**config.mk**
```make
export PLATFORM = ihp-sg13g2
export DESIGN_NAME = seven_segment_scan
export DESIGN_NICKNAME = d
export VERILOG_FILES = /design/src/rtl/seg_pkg.sv /design/src/rtl/seg_hex_decode.sv /design/src/rtl/seven_segment_scan.sv
export SDC_FILE = /design/constraint.sdc
export NUM_CORES = 1
export LEC_CHECK = 0
export BUFFER_PORTS_ARGS = -buffer_cell sg13g2_buf_2
export CAP_MARGIN = 20
export CORE_ASPECT_RATIO = 1.4
export CORE_MARGIN = 35
export CORE_UTILIZATION = 45
export DETAILED_ROUTE_END_ITERATION = 8
export HOLD_SLACK_MARGIN = 0.05
export PLACE_DENSITY_LB_ADDON = 0.15
export SETUP_SLACK_MARGIN = 0.1
export SLEW_MARGIN = 10
export SYNTH_ARGS = -nofsm -noshare
export SYNTH_HDL_FRONTEND = slang
export SYNTH_SLANG_ARGS = --single-unit
```
**constraint.sdc**
```tcl
create_clock -name clk -period 1.3 [get_ports clk]
set_clock_uncertainty 0.05 [all_clocks]
set_input_delay 0.065 -clock clk [delete_from_list [all_inputs] [get_ports clk]]
set_output_delay 0.065 -clock clk [all_outputs]
set_load 0.1 [all_outputs]
```
**src/rtl/seg_pkg.sv**
```systemverilog
// ----------------------------------------------------------------------------
// Module : seg_pkg
// Brief  : Seven-segment code table and segment bit indices (logical, 1 = lit).
// Rev    : 1.0  initial release
// ----------------------------------------------------------------------------
`default_nettype none

package seg_pkg;

  localparam int SEG_A = 0;
  localparam int SEG_B = 1;
  localparam int SEG_C = 2;
  localparam int SEG_D = 3;
  localparam int SEG_E = 4;
  localparam int SEG_F = 5;
  localparam int SEG_G = 6;

  localparam logic [6:0] SEG_OFF = 7'h00;

  // Entry n is the {g..a} pattern for hex digit n; entry 15 is leftmost.
  localparam logic [15:0][6:0] SEG_TABLE = {
    7'h71, 7'h79, 7'h5E, 7'h39, 7'h7C, 7'h77, 7'h6F, 7'h7F,
    7'h07, 7'h7D, 7'h6D, 7'h66, 7'h4F, 7'h5B, 7'h06, 7'h3F
  };

endpackage

`default_nettype wire

```
**src/rtl/seg_hex_decode.sv**
```systemverilog
// ----------------------------------------------------------------------------
// Module : seg_hex_decode
// Brief  : Combinational hex nibble to logical seven-segment pattern.
// Rev    : 1.0  initial release
// ----------------------------------------------------------------------------
`default_nettype none

module seg_hex_decode
  import seg_pkg::*;
(
  input  logic [3:0] i_nibble,
  output logic [6:0] o_seg
);

  assign o_seg = SEG_TABLE[i_nibble];

endmodule

`default_nettype wire

```
**src/rtl/seven_segment_scan.sv**
```systemverilog
// ----------------------------------------------------------------------------
// Module : seven_segment_scan
// Brief  : Time-multiplexed N-digit hex display driver with shadow registers,
//          leading-zero blanking and selectable output polarity.
// Rev    : 1.0  initial release
// ----------------------------------------------------------------------------
`default_nettype none

module seven_segment_scan
  import seg_pkg::*;
#(
  parameter int DIGITS         = 4,
  parameter int REFRESH_DIV    = 50000,
  parameter bit SEG_ACTIVE_LOW = 1'b1,
  parameter bit AN_ACTIVE_LOW  = 1'b1
) (
  input  logic                  clk,
  input  logic                  rst,
  input  logic                  enable,
  input  logic                  load,
  input  logic [4*DIGITS-1:0]   value,
  input  logic [DIGITS-1:0]     dp,
  input  logic                  blank_lz,
  output logic [6:0]            seg,
  output logic                  dp_out,
  output logic [DIGITS-1:0]     an
);

  localparam int c_CNT_W = $clog2(REFRESH_DIV);
  localparam int c_IDX_W = (DIGITS > 1) ? $clog2(DIGITS) : 1;

  logic [c_CNT_W-1:0]       r_cnt;
  logic [c_IDX_W-1:0]       r_idx;
  logic [DIGITS-1:0][3:0]   r_value;
  logic [DIGITS-1:0]        r_dp;
  logic [6:0]               r_seg;
  logic                     r_dp_out;
  logic [DIGITS-1:0]        r_an;

  logic [DIGITS:0]          w_zero_from;
  logic                     w_blank;
  logic [3:0]               w_nib;
  logic [6:0]               w_seg_raw;
  logic [6:0]               w_seg_log;
  logic                     w_dp_log;
  logic [DIGITS-1:0]        w_an_hot;

  // w_zero_from[k] is set when every shadow nibble from k upward is zero.
  assign w_zero_from[DIGITS] = 1'b1;
  generate
    for (genvar k = 0; k < DIGITS; k++) begin : g_lz
      assign w_zero_from[k] = (r_value[k] == 4'h0) && w_zero_from[k+1];
    end
  endgenerate

  assign w_nib     = r_value[r_idx];
  assign w_blank   = blank_lz && (r_idx != '0) && w_zero_from[r_idx];
  assign w_seg_log = w_blank ? SEG_OFF : w_seg_raw;
  assign w_dp_log  = r_dp[r_idx] && !w_blank;
  assign w_an_hot  = DIGITS'(1) << r_idx;

  seg_hex_decode u_dec (
    .i_nibble (w_nib),
    .o_seg    (w_seg_raw)
  );

  always_ff @(posedge clk) begin
    if (rst) begin
      r_value <= '0;
      r_dp    <= '0;
    end else if (load) begin
      r_value <= value;
      r_dp    <= dp;
    end
  end

  always_ff @(posedge clk) begin
    if (rst) begin
      r_cnt <= '0;
      r_idx <= '0;
    end else if (enable) begin
      if (r_cnt == c_CNT_W'(REFRESH_DIV - 1)) begin
        r_cnt <= '0;
        r_idx <= (r_idx == c_IDX_W'(DIGITS - 1)) ? '0 : r_idx + 1'b1;
      end else begin
        r_cnt <= r_cnt + 1'b1;
      end
    end
  end

  // Outputs reflect the pre-edge index and shadow, one cycle behind them.
  always_ff @(posedge clk) begin
    if (rst || !enable) begin
      r_an     <= {DIGITS{AN_ACTIVE_LOW}};
      r_seg    <= {7{SEG_ACTIVE_LOW}};
      r_dp_out <= SEG_ACTIVE_LOW;
    end else begin
      r_an     <= w_an_hot ^ {DIGITS{AN_ACTIVE_LOW}};
      r_seg    <= w_seg_log ^ {7{SEG_ACTIVE_LOW}};
      r_dp_out <= w_dp_log ^ SEG_ACTIVE_LOW;
    end
  end

  assign seg    = r_seg;
  assign dp_out = r_dp_out;
  assign an     = r_an;

endmodule

`default_nettype wire

```
==> results of run 1 <==
==> what timing repair did <==
| item | 4_1_cts | 5_1_grt |
|---|---|---|
| setup buffers | 7 | 8 |
| endpoints found under the setup margin | 8 | 14 |
| pin swaps | 1 | 6 |
| hold buffers | 26 | 0 |
| gates resized for setup | 1 | 8 |
| hold endpoints to repair | 20 | 0 |
==> cell families after synthesis <==
family                 share of synthesized area
AO/OA/AOI/OAI                             0.0645
multiplexers                              0.0470
XOR/XNOR                                  0.0588
other                                    0.00163
buffers and inverters                     0.0286
AND/OR/NAND/NOR                            0.248
flip-flops                                 0.551
==> metrics by stage <==
step                      std cells  total power [mW]  worst slack, ns  hold slack [ns]
after floorplan                 298              2.30            0.126            0.120
after global placement          341              2.37           0.0665            0.193
after detailed placement        341              2.37           0.0279            0.193
after CTS                       389              3.02            0.100           0.0501
after global routing            397              3.11           0.0429           0.0642
final                           397              3.01            0.110           0.0616
==> cell usage after synthesis <==
master	count	area, um2
buf_4	1	14.5
buf_1	10	72.6
xor2_1	6	87.1
nand2_1	33	240
and2_1	5	45.4
xnor2_1	12	174
buf_2	2	18.1
o21ai_1	6	54.4
nand2b_1	27	245
nand3b_1	1	12.7
nor2_2	1	10.9
dfrbpq_1	50	2450
tiehi	1	7.26
a22oi_1	1	10.8
a21o_1	1	12.7
and3_1	1	12.7
nor4_1	5	54.4
inv_1	4	21.8
a21oi_1	23	209
mux4_1	5	191
and4_1	5	72.6
mux2_1	1	18.1
nor2b_1	7	63.5
or2_1	3	27.2
nand4_1	4	43.5
nand3_1	10	90.7
nor2_1	23	167
nor3_2	1	16.3
==> worst register-to-register path, stage by stage, from the launching register on <==
cell,delay [ns]
dfrbpq_2,0.20
nand4_1,0.15
buf_1,0.11
nor3_2,0.12
buf_8,0.11
nand4_1,0.12
xnor2_1,0.09
nor2b_1,0.11
==> metal layers <==
layer / vias up / wire length, um / share of wire
Metal5: - / 0 / 0
Metal4: 0 / 68 / 0.0078
Metal3: 20 / 3030 / 0.35
Metal2: 885 / 5580 / 0.64
Metal1: 1119 / - / -
==> placed cells by master, fill, tap and decap left out, types with 12 or more instances in the layout <==
| cell type | n |
|---|---|
| nand2b_1 | 27 |
| dfrbpq_1 | 47 |
| nor2_1 | 22 |
| xnor2_1 | 12 |
| buf_1 | 32 |
| a21oi_1 | 23 |
| tiehi | 50 |
| nand2_1 | 33 |
| buf_2 | 38 |
| dlygate4sd3_1 | 26 |
==> layout make-up <==
type	count	area, um2	area share
multi-input combinational	181	1870	0.317
timing repair buffer	97	1030	0.174
clock buffer	9	131	0.0221
sequential	50	2450	0.416
tie	50	363	0.0615
inverter	4	21.8	0.00369
clock inverter	6	32.7	0.00554
==> power by group <==
part / total, mW / switching (mW) / internal [mW]
Combinational: 0.291 / 0.158 / 0.133
Clock: 0.604 / 0.335 / 0.269
Sequential: 2.12 / 0.0201 / 2.10
==> flip-flops by register name, summed over array words and instances, names as in the netlist <==
name	count
r_idx	2
r_dp	4
seg	7
an	4
dp_out	1
r_value	16
r_cnt	16
==> final timing paths <==
kind | start | to | slack, ns | cells past startpoint
max | r_cnt[2]$_SDFFE_PP0P_ | r_cnt[14]$_SDFFE_PP0P_ | 0.11 | 7
min reg2reg | r_dp[1]$_SDFFE_PP0P_ | r_dp[1]$_SDFFE_PP0P_ | 0.26 | 2
max reg2reg | r_cnt[2]$_SDFFE_PP0P_ | r_cnt[14]$_SDFFE_PP0P_ | 0.11 | 7
min | load | r_value[7]$_SDFFE_PP0P_ | 0.06 | 3
==> metrics.txt, run 1 <==
# TYPE chip_impl_metric gauge
chip_impl_metric{name="cts_max_level",unit=""} 3
chip_impl_metric{name="mappedNetlistArea",unit="mm2"} 0.00444
chip_impl_metric{name="drt-vias-per-instance",unit=""} 5.10
chip_impl_metric{name="routed_wire_per_std_cell",unit="um"} 21.9
chip_impl_metric{name="flip_flop_and_latch_count_after_synthesis",unit=""} 50
chip_impl_metric{name="global_route_wire_length_before_repair",unit="um"} 13000
chip_impl_metric{name="grt_pass1_vias",unit=""} 1977
chip_impl_metric{name="chipWidth",unit="um"} 154
chip_impl_metric{name="netlist-cell-type-count",unit=""} 28
chip_impl_info{name="cpMostUsedCell",value="nand4_1"} 1
chip_impl_info{name="clockRootBuffer",value="buf_4"} 1
chip_impl_metric{name="power_per_cell_area",unit="mW/mm2"} 510
chip_impl_metric{name="drive_gt1_frac",unit=""} 0.144
chip_impl_metric{name="cellLeakagePower",unit="nW"} 250
chip_impl_info{name="crit_path_cell_trace",value="nand4_1 -> buf_1 -> nor3_2 -> buf_8 -> nand4_1 -> xnor2_1 -> nor2b_1"} 1
chip_impl_metric{name="cp.buffers_inverters",unit=""} 2
chip_impl_metric{name="groute.usage.overall",unit=""} 0.0399
chip_impl_info{name="cell_family_with_the_largest_share_of_critical_path_delay",value="simple AND/OR/NAND/NOR gates"} 1
chip_impl_metric{name="finalWirelength",unit="um"} 8680
chip_impl_metric{name="post-route-cell-area",unit="mm2"} 0.00590
chip_impl_metric{name="design.final.nets",unit=""} 418
chip_impl_info{name="top_usage_layer",value="Metal2"} 1
chip_impl_info{name="worstSetupPathType",value="register to register"} 1
chip_impl_metric{name="yosys_warnings",unit=""} 1
chip_impl_metric{name="drtIter0Drc",unit=""} 94
chip_impl_metric{name="clock_buffers_created_by_tritoncts",unit=""} 9
chip_impl_metric{name="antenna_found_initial",unit=""} 0
chip_impl_metric{name="synth_area_per_cell",unit="um2"} 17.8
chip_impl_metric{name="max_cap_viol_count",unit=""} 0
chip_impl_metric{name="floorplan.tapcells",unit=""} 0
chip_impl_metric{name="setup-tns-final",unit="ns"} 0
chip_impl_metric{name="use_metal3",unit=""} 0.0525
chip_impl_metric{name="slew_violations",unit=""} 0
chip_impl_info{name="worst_setup_path_end_kind",value="register"} 1
chip_impl_metric{name="place.detailed.hpwl",unit="um"} 6410
chip_impl_metric{name="number_of_max_fanout_violations_in_the_final_report",unit=""} 0
chip_impl_metric{name="drc",unit=""} 0
chip_impl_metric{name="cell_row_count",unit=""} 30
chip_impl_metric{name="grtUsagemetal2",unit=""} 0.113
chip_impl_info{name="rsz0062_at_grt",value="true"} 1
chip_impl_metric{name="cp_slowest_stage_delay",unit="ns"} 0.20
chip_impl_metric{name="final_worst_path_cycle_share",unit=""} 0.916
chip_impl_metric{name="final_core_utilization",unit=""} 0.623
chip_impl_metric{name="grt_max_degree",unit=""} 9
chip_impl_info{name="hold_class",value="primary input to register"} 1
chip_impl_metric{name="initial_core_util",unit=""} 0.469
chip_impl_metric{name="fill_cells",unit=""} 517
chip_impl_metric{name="clk_path_buf_depth",unit=""} 2
chip_impl_metric{name="timing.max_slew.rel_slack",unit=""} 0.884
chip_impl_metric{name="grt_overflow",unit=""} 0
chip_impl_metric{name="critical_path.max_fanout",unit=""} 8
chip_impl_metric{name="boundaryPins",unit=""} 37
chip_impl_metric{name="dpl_cell_area",unit="mm2"} 0.00516
chip_impl_metric{name="report.final.setup_viol",unit=""} 0
chip_impl_metric{name="detail_route_antenna_nets",unit=""} 0
chip_impl_info{name="setup.worst_path.start_class",value="register"} 1
chip_impl_metric{name="placeableCoreArea",unit="mm2"} 0.00947
chip_impl_metric{name="layout_min_cycle_time",unit="ns"} 1.19
chip_impl_metric{name="global_route.usage.metal4",unit=""} 0
chip_impl_metric{name="max_slew.worst_pin.slew",unit="ns"} 0.290
chip_impl_metric{name="gp_congestion",unit=""} 0.486
chip_impl_metric{name="vias",unit=""} 2024
chip_impl_metric{name="worstPathRequired",unit="ns"} 1.36
chip_impl_metric{name="fp.dieH",unit="um"} 188
chip_impl_metric{name="crit_arrival",unit="ns"} 1.25
chip_impl_metric{name="place.port_buffers",unit=""} 36
chip_impl_metric{name="postSynthCellCount",unit=""} 249
chip_impl_metric{name="clkSlewWorstSetupHoldPaths",unit="ns"} 0.05
chip_impl_metric{name="max-vdd-ir-drop",unit="mV"} 3.83
chip_impl_metric{name="timing.final.hold_violations",unit=""} 0
chip_impl_info{name="status",value="complete, no violations"} 1
chip_impl_metric{name="synth_seq_area_share",unit=""} 0.551
chip_impl_metric{name="clk_latency",unit="ns"} 0.23
chip_impl_info{name="cts_tree",value="built"} 1
chip_impl_metric{name="die_area",unit="mm2"} 0.0289
chip_impl_metric{name="cts.sinks",unit=""} 50
chip_impl_metric{name="antenna-diode-count",unit=""} 0
chip_impl_metric{name="fmax",unit="MHz"} 840
chip_impl_metric{name="dr.pass1.iters",unit=""} 4
chip_impl_info{name="worst_path_max_delay_cell",value="dfrbpq_2"} 1
chip_impl_metric{name="syn2layout_area_growth",unit="%"} 32.8
No activity file was read; power rests on OpenSTA's default activity.
==> run 2, diff against run 1 <==
--- a/config.mk
+++ b/config.mk
@@ -7,13 +7,12 @@
 export LEC_CHECK = 0
 export BUFFER_PORTS_ARGS = -buffer_cell sg13g2_buf_2
 export CAP_MARGIN = 20
-export CORE_ASPECT_RATIO = 1.4
 export CORE_MARGIN = 35
 export CORE_UTILIZATION = 45
 export DETAILED_ROUTE_END_ITERATION = 8
+export GPL_ROUTABILITY_DRIVEN = 0
 export HOLD_SLACK_MARGIN = 0.05
 export PLACE_DENSITY_LB_ADDON = 0.15
-export SETUP_SLACK_MARGIN = 0.1
 export SLEW_MARGIN = 10
 export SYNTH_ARGS = -nofsm -noshare
 export SYNTH_HDL_FRONTEND = slang
==> run 2 against run 1 <==
  * Maximum frequency up 2.3%
  * Critical path depth unchanged
  * Sequential share of layout area up 1.4 points
  * Global-route usage down 0.36 points
  * Register-to-register slack better by 0.03 ns
  * Worst hold slack better by 0.011 ns
  * Utilization down 1.3 points
  * Routed wire length down 12%
  * Die area down 0.68%
  * Sequential cell count unchanged
==> metrics.txt, run 2 (synthesis gave the netlist of run 1 again) <==
# TYPE chip_impl_metric gauge
chip_impl_info{name="status",value="complete, no violations"} 1
chip_impl_metric{name="hold_slack",unit="ns"} 0.0722
chip_impl_metric{name="boundaryPins",unit=""} 37
chip_impl_metric{name="clkSlewWorstSetupHoldPaths",unit="ns"} 0.05
chip_impl_metric{name="number_of_max_fanout_violations_in_the_final_report",unit=""} 0
chip_impl_metric{name="grt_max_degree",unit=""} 9
chip_impl_metric{name="switching_share",unit=""} 0.171
chip_impl_info{name="hold_start",value="rst"} 1
chip_impl_info{name="rr_endpoint",value="r_cnt[14]$_SDFFE_PP0P_"} 1
chip_impl_info{name="worstSetupPathType",value="register to register"} 1
chip_impl_metric{name="drtIter0Drc",unit=""} 74
chip_impl_metric{name="fmax",unit="MHz"} 859
chip_impl_metric{name="detail_route_antenna_nets",unit=""} 0
chip_impl_metric{name="ff2ff_setup_slack",unit="ns"} 0.14
chip_impl_metric{name="pwr-share-comb",unit=""} 0.088
chip_impl_info{name="regToRegStartpoint",value="r_cnt[1]$_SDFFE_PP0P_"} 1
chip_impl_metric{name="hold_path_depth",unit=""} 3
chip_impl_metric{name="report.final.setup_viol",unit=""} 0
chip_impl_metric{name="timing.max_slew.rel_slack",unit=""} 0.901
chip_impl_metric{name="clock_buffers_created_by_tritoncts",unit=""} 9
chip_impl_metric{name="dr.pass1.iters",unit=""} 4
chip_impl_metric{name="worstPathRequired",unit="ns"} 1.37
chip_impl_info{name="worst_setup_path_end_kind",value="register"} 1
chip_impl_metric{name="design.final.nets",unit=""} 400
chip_impl_metric{name="slew_violations",unit=""} 0
chip_impl_metric{name="intPower",unit="mW"} 2.48
chip_impl_metric{name="die_area",unit="mm2"} 0.0287
chip_impl_metric{name="chipWidth",unit="um"} 169
chip_impl_metric{name="crit_arrival",unit="ns"} 1.23
chip_impl_info{name="cts_tree",value="built"} 1
chip_impl_metric{name="floorplan.tapcells",unit=""} 0
chip_impl_metric{name="power.total",unit="mW"} 2.99
chip_impl_metric{name="max_cap_viol_count",unit=""} 0
chip_impl_info{name="whs_endpoint",value="r_value[13]$_SDFFE_PP0P_"} 1
chip_impl_info{name="layout_commonest_cell",value="tiehi"} 1
chip_impl_metric{name="placeableCoreArea",unit="mm2"} 0.00934
chip_impl_metric{name="global_route_wire_length_before_repair",unit="um"} 11900
chip_impl_metric{name="grt_pass1_vias",unit=""} 1964
chip_impl_metric{name="antenna-diode-count",unit=""} 0
chip_impl_metric{name="cellLeakagePower",unit="nW"} 257
chip_impl_metric{name="pwr-share-seq",unit=""} 0.707
chip_impl_metric{name="initial_core_util",unit=""} 0.475
chip_impl_metric{name="place.detailed.hpwl",unit="um"} 5840
chip_impl_metric{name="finalWirelength",unit="um"} 7660
chip_impl_metric{name="power_per_cell_area",unit="mW/mm2"} 524
chip_impl_metric{name="groute.usage.overall",unit=""} 0.0363
chip_impl_metric{name="cts.sinks",unit=""} 50
chip_impl_metric{name="ff2ff_path_depth",unit=""} 7
chip_impl_info{name="final_cell_mix",value="tiehi, dfrbpq_1, buf_2"} 1
chip_impl_metric{name="timing.final.hold_violations",unit=""} 0
chip_impl_metric{name="clock_power_share",unit=""} 0.205
chip_impl_metric{name="final_worst_path_cycle_share",unit=""} 0.895
chip_impl_info{name="hold_class",value="primary input to register"} 1
chip_impl_metric{name="fp.dieH",unit="um"} 169
chip_impl_metric{name="max-vdd-ir-drop",unit="mV"} 8.69
chip_impl_metric{name="switching_power",unit="mW"} 0.510
chip_impl_metric{name="vias",unit=""} 1904
chip_impl_metric{name="layout_min_cycle_time",unit="ns"} 1.16
chip_impl_metric{name="max_slew.worst_pin.slew",unit="ns"} 0.248
chip_impl_metric{name="drt-vias-per-instance",unit=""} 5.02
chip_impl_metric{name="clk_path_buf_depth",unit=""} 2
chip_impl_metric{name="place.port_buffers",unit=""} 36
chip_impl_metric{name="syn2layout_area_growth",unit="%"} 28.4
chip_impl_info{name="setup.worst_path.start_class",value="register"} 1
chip_impl_metric{name="critical_path.max_fanout",unit=""} 8
chip_impl_metric{name="cts_max_level",unit=""} 3
chip_impl_metric{name="routed_wire_per_std_cell",unit="um"} 20.2
chip_impl_metric{name="grt_overflow",unit=""} 0
chip_impl_metric{name="drive_gt1_frac",unit=""} 0.129
chip_impl_info{name="clockRootBuffer",value="buf_4"} 1
chip_impl_metric{name="cell_row_count",unit=""} 25
chip_impl_metric{name="drc",unit=""} 0
chip_impl_metric{name="antenna_found_initial",unit=""} 0
chip_impl_metric{name="clk_latency",unit="ns"} 0.24
chip_impl_metric{name="setup-tns-final",unit="ns"} 0
==> run 2: cell types whose count changed in the layout (fill, tap and decap cells not counted), sizes merged <==
| cell | change |
|---|---|
| dlygate4sd3 | -5 |
| buf | -13 |
==> run 2: how the worst max path moves through the flow <==
stage	from	end	slack (ns)	depth (start not counted)
after global placement	r_idx[0]$_SDFFE_PP0P_	seg[0]$_SDFF_PP1_	0.09	4
after floorplan	r_idx[0]$_SDFFE_PP0P_	seg[3]$_SDFF_PP1_	0.13	6
after detailed placement	r_idx[0]$_SDFFE_PP0P_	seg[0]$_SDFF_PP1_	0.03	5
after CTS	r_idx[0]$_SDFFE_PP0P_	seg[0]$_SDFF_PP1_	0.03	5
final	r_cnt[1]$_SDFFE_PP0P_	r_cnt[14]$_SDFFE_PP0P_	0.14	7
after global routing	r_cnt[1]$_SDFFE_PP0P_	r_cnt[8]$_SDFFE_PP0P_	-0.001	6
==> run 2: power groups by stage <==
stage	Combinational (mW)	Clock [mW]	Sequential, mW
6_report	0.263	0.612	2.12
5_1_grt	0.287	0.692	2.12
4_1_cts	0.262	0.641	2.11
3_5_place_dp	0.223	0	2.14
3_3_place_gp	0.221	0	2.14
2_1_floorplan	0.111	0	2.19
==> run 2: per-stage QoR <==
step | setup WS [ns] | instance area (um2) | instances | util
6_report | 0.136 | 5700 | 379 | 0.610
5_1_grt | -0.00108 | 5700 | 379 | 0.610
4_1_cts | 0.0311 | 5670 | 377 | 0.607
3_5_place_dp | 0.0322 | 5160 | 341 | 0.553
3_3_place_gp | 0.0906 | 5160 | 341 | 0.553
2_1_floorplan | 0.126 | 4800 | 298 | -
==> run 2: repair_timing <==
action	4_1_cts	5_1_grt
gates resized for setup	0	1
setup buffers	0	2
hold buffers	21	0
endpoints found under the setup margin	0	13
hold endpoints to repair	20	0
==> run 2: layout make-up <==
class / instances / area (um2)
inverters: 4 / 21.8
clock buffers: 9 / 131
repair buffers: 79 / 846
multi-input cells: 181 / 1860
tie cells: 50 / 363
flip-flops and latches: 50 / 2450
fillers: 492 / 3640
clock inverters: 6 / 32.7
==> run 2: per-layer routing <==
layer	wire length, um	GRT usage	part of all wire
Metal5	0	0	0
Metal4	26	0	0.0034
Metal3	3850	0.0653	0.50
Metal2	3780	0.0814	0.49
==> run 2: worst max-delay path: stages (launching register included) <==
cell	delay (ns)
dfrbpq_1	0.22
nand4_1	0.15
buf_1	0.11
nor3_2	0.09
buf_8	0.11
nand4_1	0.13
xnor2_1	0.09
nor2b_1	0.10
==> run 3, diff against run 2 <==
--- a/config.mk
+++ b/config.mk
@@ -7,8 +7,10 @@
 export LEC_CHECK = 0
 export BUFFER_PORTS_ARGS = -buffer_cell sg13g2_buf_2
 export CAP_MARGIN = 20
+export CELL_PAD_IN_SITES_DETAIL_PLACEMENT = 1
+export CELL_PAD_IN_SITES_GLOBAL_PLACEMENT = 1
 export CORE_MARGIN = 35
-export CORE_UTILIZATION = 45
+export CORE_UTILIZATION = 30
 export DETAILED_ROUTE_END_ITERATION = 8
 export GPL_ROUTABILITY_DRIVEN = 0
 export HOLD_SLACK_MARGIN = 0.05
==> run 3 against run 2 <==
  * Routed wire length increased by 12%
  * Die area increased by 28%
  * First-iteration DRC count increased by 18%
  * Worst hold slack improved by 0.029 ns
  * Sequential cell count unchanged
  * Clock power about the same
  * Critical path depth decreased by 1
  * Count of clock-buffer cells in the layout unchanged
  * Setup slack got worse by 0.12 ns
  * Final cell count increased by 1.8%
  * Total power increased by 0.47%
  * Register-to-register slack got worse by 0.03 ns
  * Critical path type is now primary input to register
  * Largest cell class unchanged
  * Highest routed layer unchanged
==> metrics.txt, run 3 (synthesis gave the netlist of run 1 again) <==
# TYPE chip_impl_metric gauge
chip_impl_info{name="status",value="complete, no violations"} 1
chip_impl_metric{name="intPower",unit="mW"} 2.49
chip_impl_metric{name="place.detailed.hpwl",unit="um"} 6690
chip_impl_metric{name="critical_path_depth",unit=""} 6
chip_impl_metric{name="floorplan.tapcells",unit=""} 0
chip_impl_metric{name="switching_power",unit="mW"} 0.515
chip_impl_metric{name="routed_wire_per_std_cell",unit="um"} 22.2
chip_impl_metric{name="clock_buffers_created_by_tritoncts",unit=""} 9
chip_impl_metric{name="crit_arrival",unit="ns"} 1.34
chip_impl_metric{name="detail_route_antenna_nets",unit=""} 0
chip_impl_metric{name="post-route-cell-area",unit="mm2"} 0.00581
chip_impl_metric{name="clk_latency",unit="ns"} 0.23
chip_impl_metric{name="boundaryPins",unit=""} 37
chip_impl_metric{name="hold_slack",unit="ns"} 0.101
chip_impl_metric{name="fmax",unit="MHz"} 782
chip_impl_metric{name="clock_power_share",unit=""} 0.204
chip_impl_metric{name="worstPathRequired",unit="ns"} 1.37
chip_impl_metric{name="ff2ff_path_depth",unit=""} 5
chip_impl_metric{name="clk_path_buf_depth",unit=""} 2
chip_impl_metric{name="placeableCoreArea",unit="mm2"} 0.0142
chip_impl_info{name="cpMostUsedCell",value="dlygate4sd3_1"} 1
chip_impl_metric{name="drt-vias-per-instance",unit=""} 5.06
chip_impl_metric{name="cellLeakagePower",unit="nW"} 515
chip_impl_info{name="cell_family_with_the_largest_share_of_critical_path_delay",value="buffers and inverters"} 1
chip_impl_metric{name="chipWidth",unit="um"} 192
chip_impl_metric{name="syn2layout_area_growth",unit="%"} 30.9
chip_impl_metric{name="max-vdd-ir-drop",unit="mV"} 3.50
chip_impl_info{name="clockRootBuffer",value="buf_4"} 1
chip_impl_metric{name="timing.max_slew.rel_slack",unit=""} 0.897
chip_impl_metric{name="grt_overflow",unit=""} 0
chip_impl_info{name="critical_path.startpoint",value="value[0]"} 1
chip_impl_metric{name="drive_gt1_frac",unit=""} 0.135
chip_impl_metric{name="layout_min_cycle_time",unit="ns"} 1.28
chip_impl_info{name="setup.worst_path.start_class",value="primary input"} 1
chip_impl_info{name="final_cell_mix",value="tiehi, dfrbpq_1, buf_2"} 1
chip_impl_metric{name="max_cap_viol_count",unit=""} 0
chip_impl_metric{name="switching_share",unit=""} 0.171
chip_impl_metric{name="grt_pass1_vias",unit=""} 2151
chip_impl_metric{name="groute.usage.overall",unit=""} 0.0324
chip_impl_metric{name="dpl_cell_area",unit="mm2"} 0.00517
chip_impl_metric{name="pwr-share-comb",unit=""} 0.092
chip_impl_metric{name="grt_max_degree",unit=""} 9
chip_impl_metric{name="dr.pass1.iters",unit=""} 4
chip_impl_metric{name="ff2ff_setup_slack",unit="ns"} 0.11
chip_impl_metric{name="finalWirelength",unit="um"} 8580
chip_impl_metric{name="power.total",unit="mW"} 3.00
chip_impl_info{name="critical_path.endpoint",value="r_value[0]$_SDFFE_PP0P_"} 1
chip_impl_metric{name="fp.dieH",unit="um"} 192
chip_impl_metric{name="final_worst_path_cycle_share",unit=""} 0.984
chip_impl_info{name="worstSetupPathType",value="primary input to register"} 1
chip_impl_metric{name="dpl_worst_slack",unit="ns"} -0.0132
chip_impl_metric{name="global_route_wire_length_before_repair",unit="um"} 13500
chip_impl_metric{name="number_of_max_fanout_violations_in_the_final_report",unit=""} 0
chip_impl_info{name="layout_commonest_cell",value="tiehi"} 1
chip_impl_metric{name="drc",unit=""} 0
chip_impl_metric{name="vias",unit=""} 1952
chip_impl_metric{name="slew_violations",unit=""} 0
chip_impl_info{name="regToRegStartpoint",value="r_idx[0]$_SDFFE_PP0P_"} 1
chip_impl_metric{name="antenna_found_initial",unit=""} 0
chip_impl_metric{name="cp.buffers_inverters",unit=""} 4
chip_impl_metric{name="cell_row_count",unit=""} 31
chip_impl_metric{name="cts.sinks",unit=""} 50
chip_impl_info{name="worst_setup_path_end_kind",value="register"} 1
chip_impl_info{name="crit_path_cell_trace",value="dlygate4sd3_1 -> buf_2 -> nand2_1 -> dlygate4sd3_1 -> a21oi_1 -> dlygate4sd3_1"} 1
chip_impl_info{name="rr_endpoint",value="seg[6]$_SDFF_PP1_"} 1
chip_impl_info{name="worst_path_max_delay_cell",value="dlygate4sd3_1"} 1
chip_impl_metric{name="critical_path.max_fanout",unit=""} 1
chip_impl_metric{name="report.final.setup_viol",unit=""} 0
chip_impl_metric{name="cp_slowest_stage_delay",unit="ns"} 0.38
chip_impl_metric{name="power_per_cell_area",unit="mW/mm2"} 517
chip_impl_metric{name="place.port_buffers",unit=""} 36
chip_impl_metric{name="die_area",unit="mm2"} 0.0367
chip_impl_metric{name="antenna-diode-count",unit=""} 0
chip_impl_metric{name="clkSlewWorstSetupHoldPaths",unit="ns"} 0.05
chip_impl_info{name="cts_tree",value="built"} 1
chip_impl_info{name="hold_class",value="primary input to register"} 1
chip_impl_metric{name="cts_max_level",unit=""} 3
chip_impl_metric{name="initial_core_util",unit=""} 0.312
chip_impl_metric{name="fin_ws",unit="ns"} 0.0207
chip_impl_info{name="rsz0062_at_grt",value="false"} 1
chip_impl_metric{name="pwr-share-seq",unit=""} 0.704
chip_impl_metric{name="drtIter0Drc",unit=""} 87
chip_impl_metric{name="timing.final.hold_violations",unit=""} 0
chip_impl_metric{name="max_slew.worst_pin.slew",unit="ns"} 0.258
chip_impl_metric{name="design.final.nets",unit=""} 407
## run 3: cell types whose count changed in the layout (fill, tap and decap cells not counted)
cell / change
buf_1: -2
dlygate4sd3_1: +6
buf_2: +3
## run 3: layer usage
metal | share of wire | up-vias | global-route usage | wire length (um)
Metal1 | - | 1100 | - | -
Metal2 | 0.52 | 840 | 0.0770 | 4490
Metal3 | 0.47 | 12 | 0.0548 | 4020
Metal4 | 0.0079 | 0 | 0 | 68
Metal5 | 0 | - | 0 | 0
## run 3: timing repair
action | 4_1_cts | 5_1_grt
resized for setup | 0 | 2
setup buffers | 1 | 1
endpoints found under the hold margin | 24 | 0
pin swaps | 1 | 1
setup endpoints to repair | 3 | 10
hold buffers | 27 | 0
## run 3: power groups by stage
stage / Sequential (mW) / Combinational [mW] / Clock (mW)
6_report: 2.11 / 0.276 / 0.614
5_1_grt: 2.11 / 0.304 / 0.709
4_1_cts: 2.11 / 0.278 / 0.658
3_5_place_dp: 2.14 / 0.229 / 0
3_3_place_gp: 2.14 / 0.226 / 0
2_1_floorplan: 2.19 / 0.111 / 0
## run 3: worst reg2reg max path, stage by stage (launching register included)
cell and delay [ns]:
dfrbpq_2 0.24, mux4_1 0.29, buf_1 0.15, nand2_1 0.10, a21o_1 0.14, o21ai_1 0.08
## run 3: through the flow
| stage | TNS [ns] | util | instances |
|---|---|---|---|
| floorplan | 0 | - | 298 |
| global placement | 0 | 0.364 | 342 |
| detailed placement | -0.0176 | 0.364 | 342 |
| CTS | 0 | 0.408 | 385 |
| global route | 0 | 0.409 | 386 |
| finish | 0 | 0.409 | 386 |
## run 3: worst min path at each step
stage	cells after the start	start	to
3_5_place_dp	3	dp[0]	r_dp[0]$_SDFFE_PP0P_
6_report	4	enable	r_cnt[0]$_SDFFE_PP0P_
2_1_floorplan	2	value[13]	r_value[13]$_SDFFE_PP0P_
3_3_place_gp	3	value[11]	r_value[11]$_SDFFE_PP0P_
5_1_grt	4	enable	r_cnt[0]$_SDFFE_PP0P_
4_1_cts	4	enable	r_cnt[0]$_SDFFE_PP0P_
## run 3: area by class of cell
type                            count  area, um2
Fill cell                        1014       8420
Sequential cell                    50       2450
Multi-Input combinational cell    181       1860
Timing Repair Buffer               86        956
Tie cell                           50        363
Clock buffer                        9        131
Clock inverter                      6       32.7
Inverter                            4       21.8
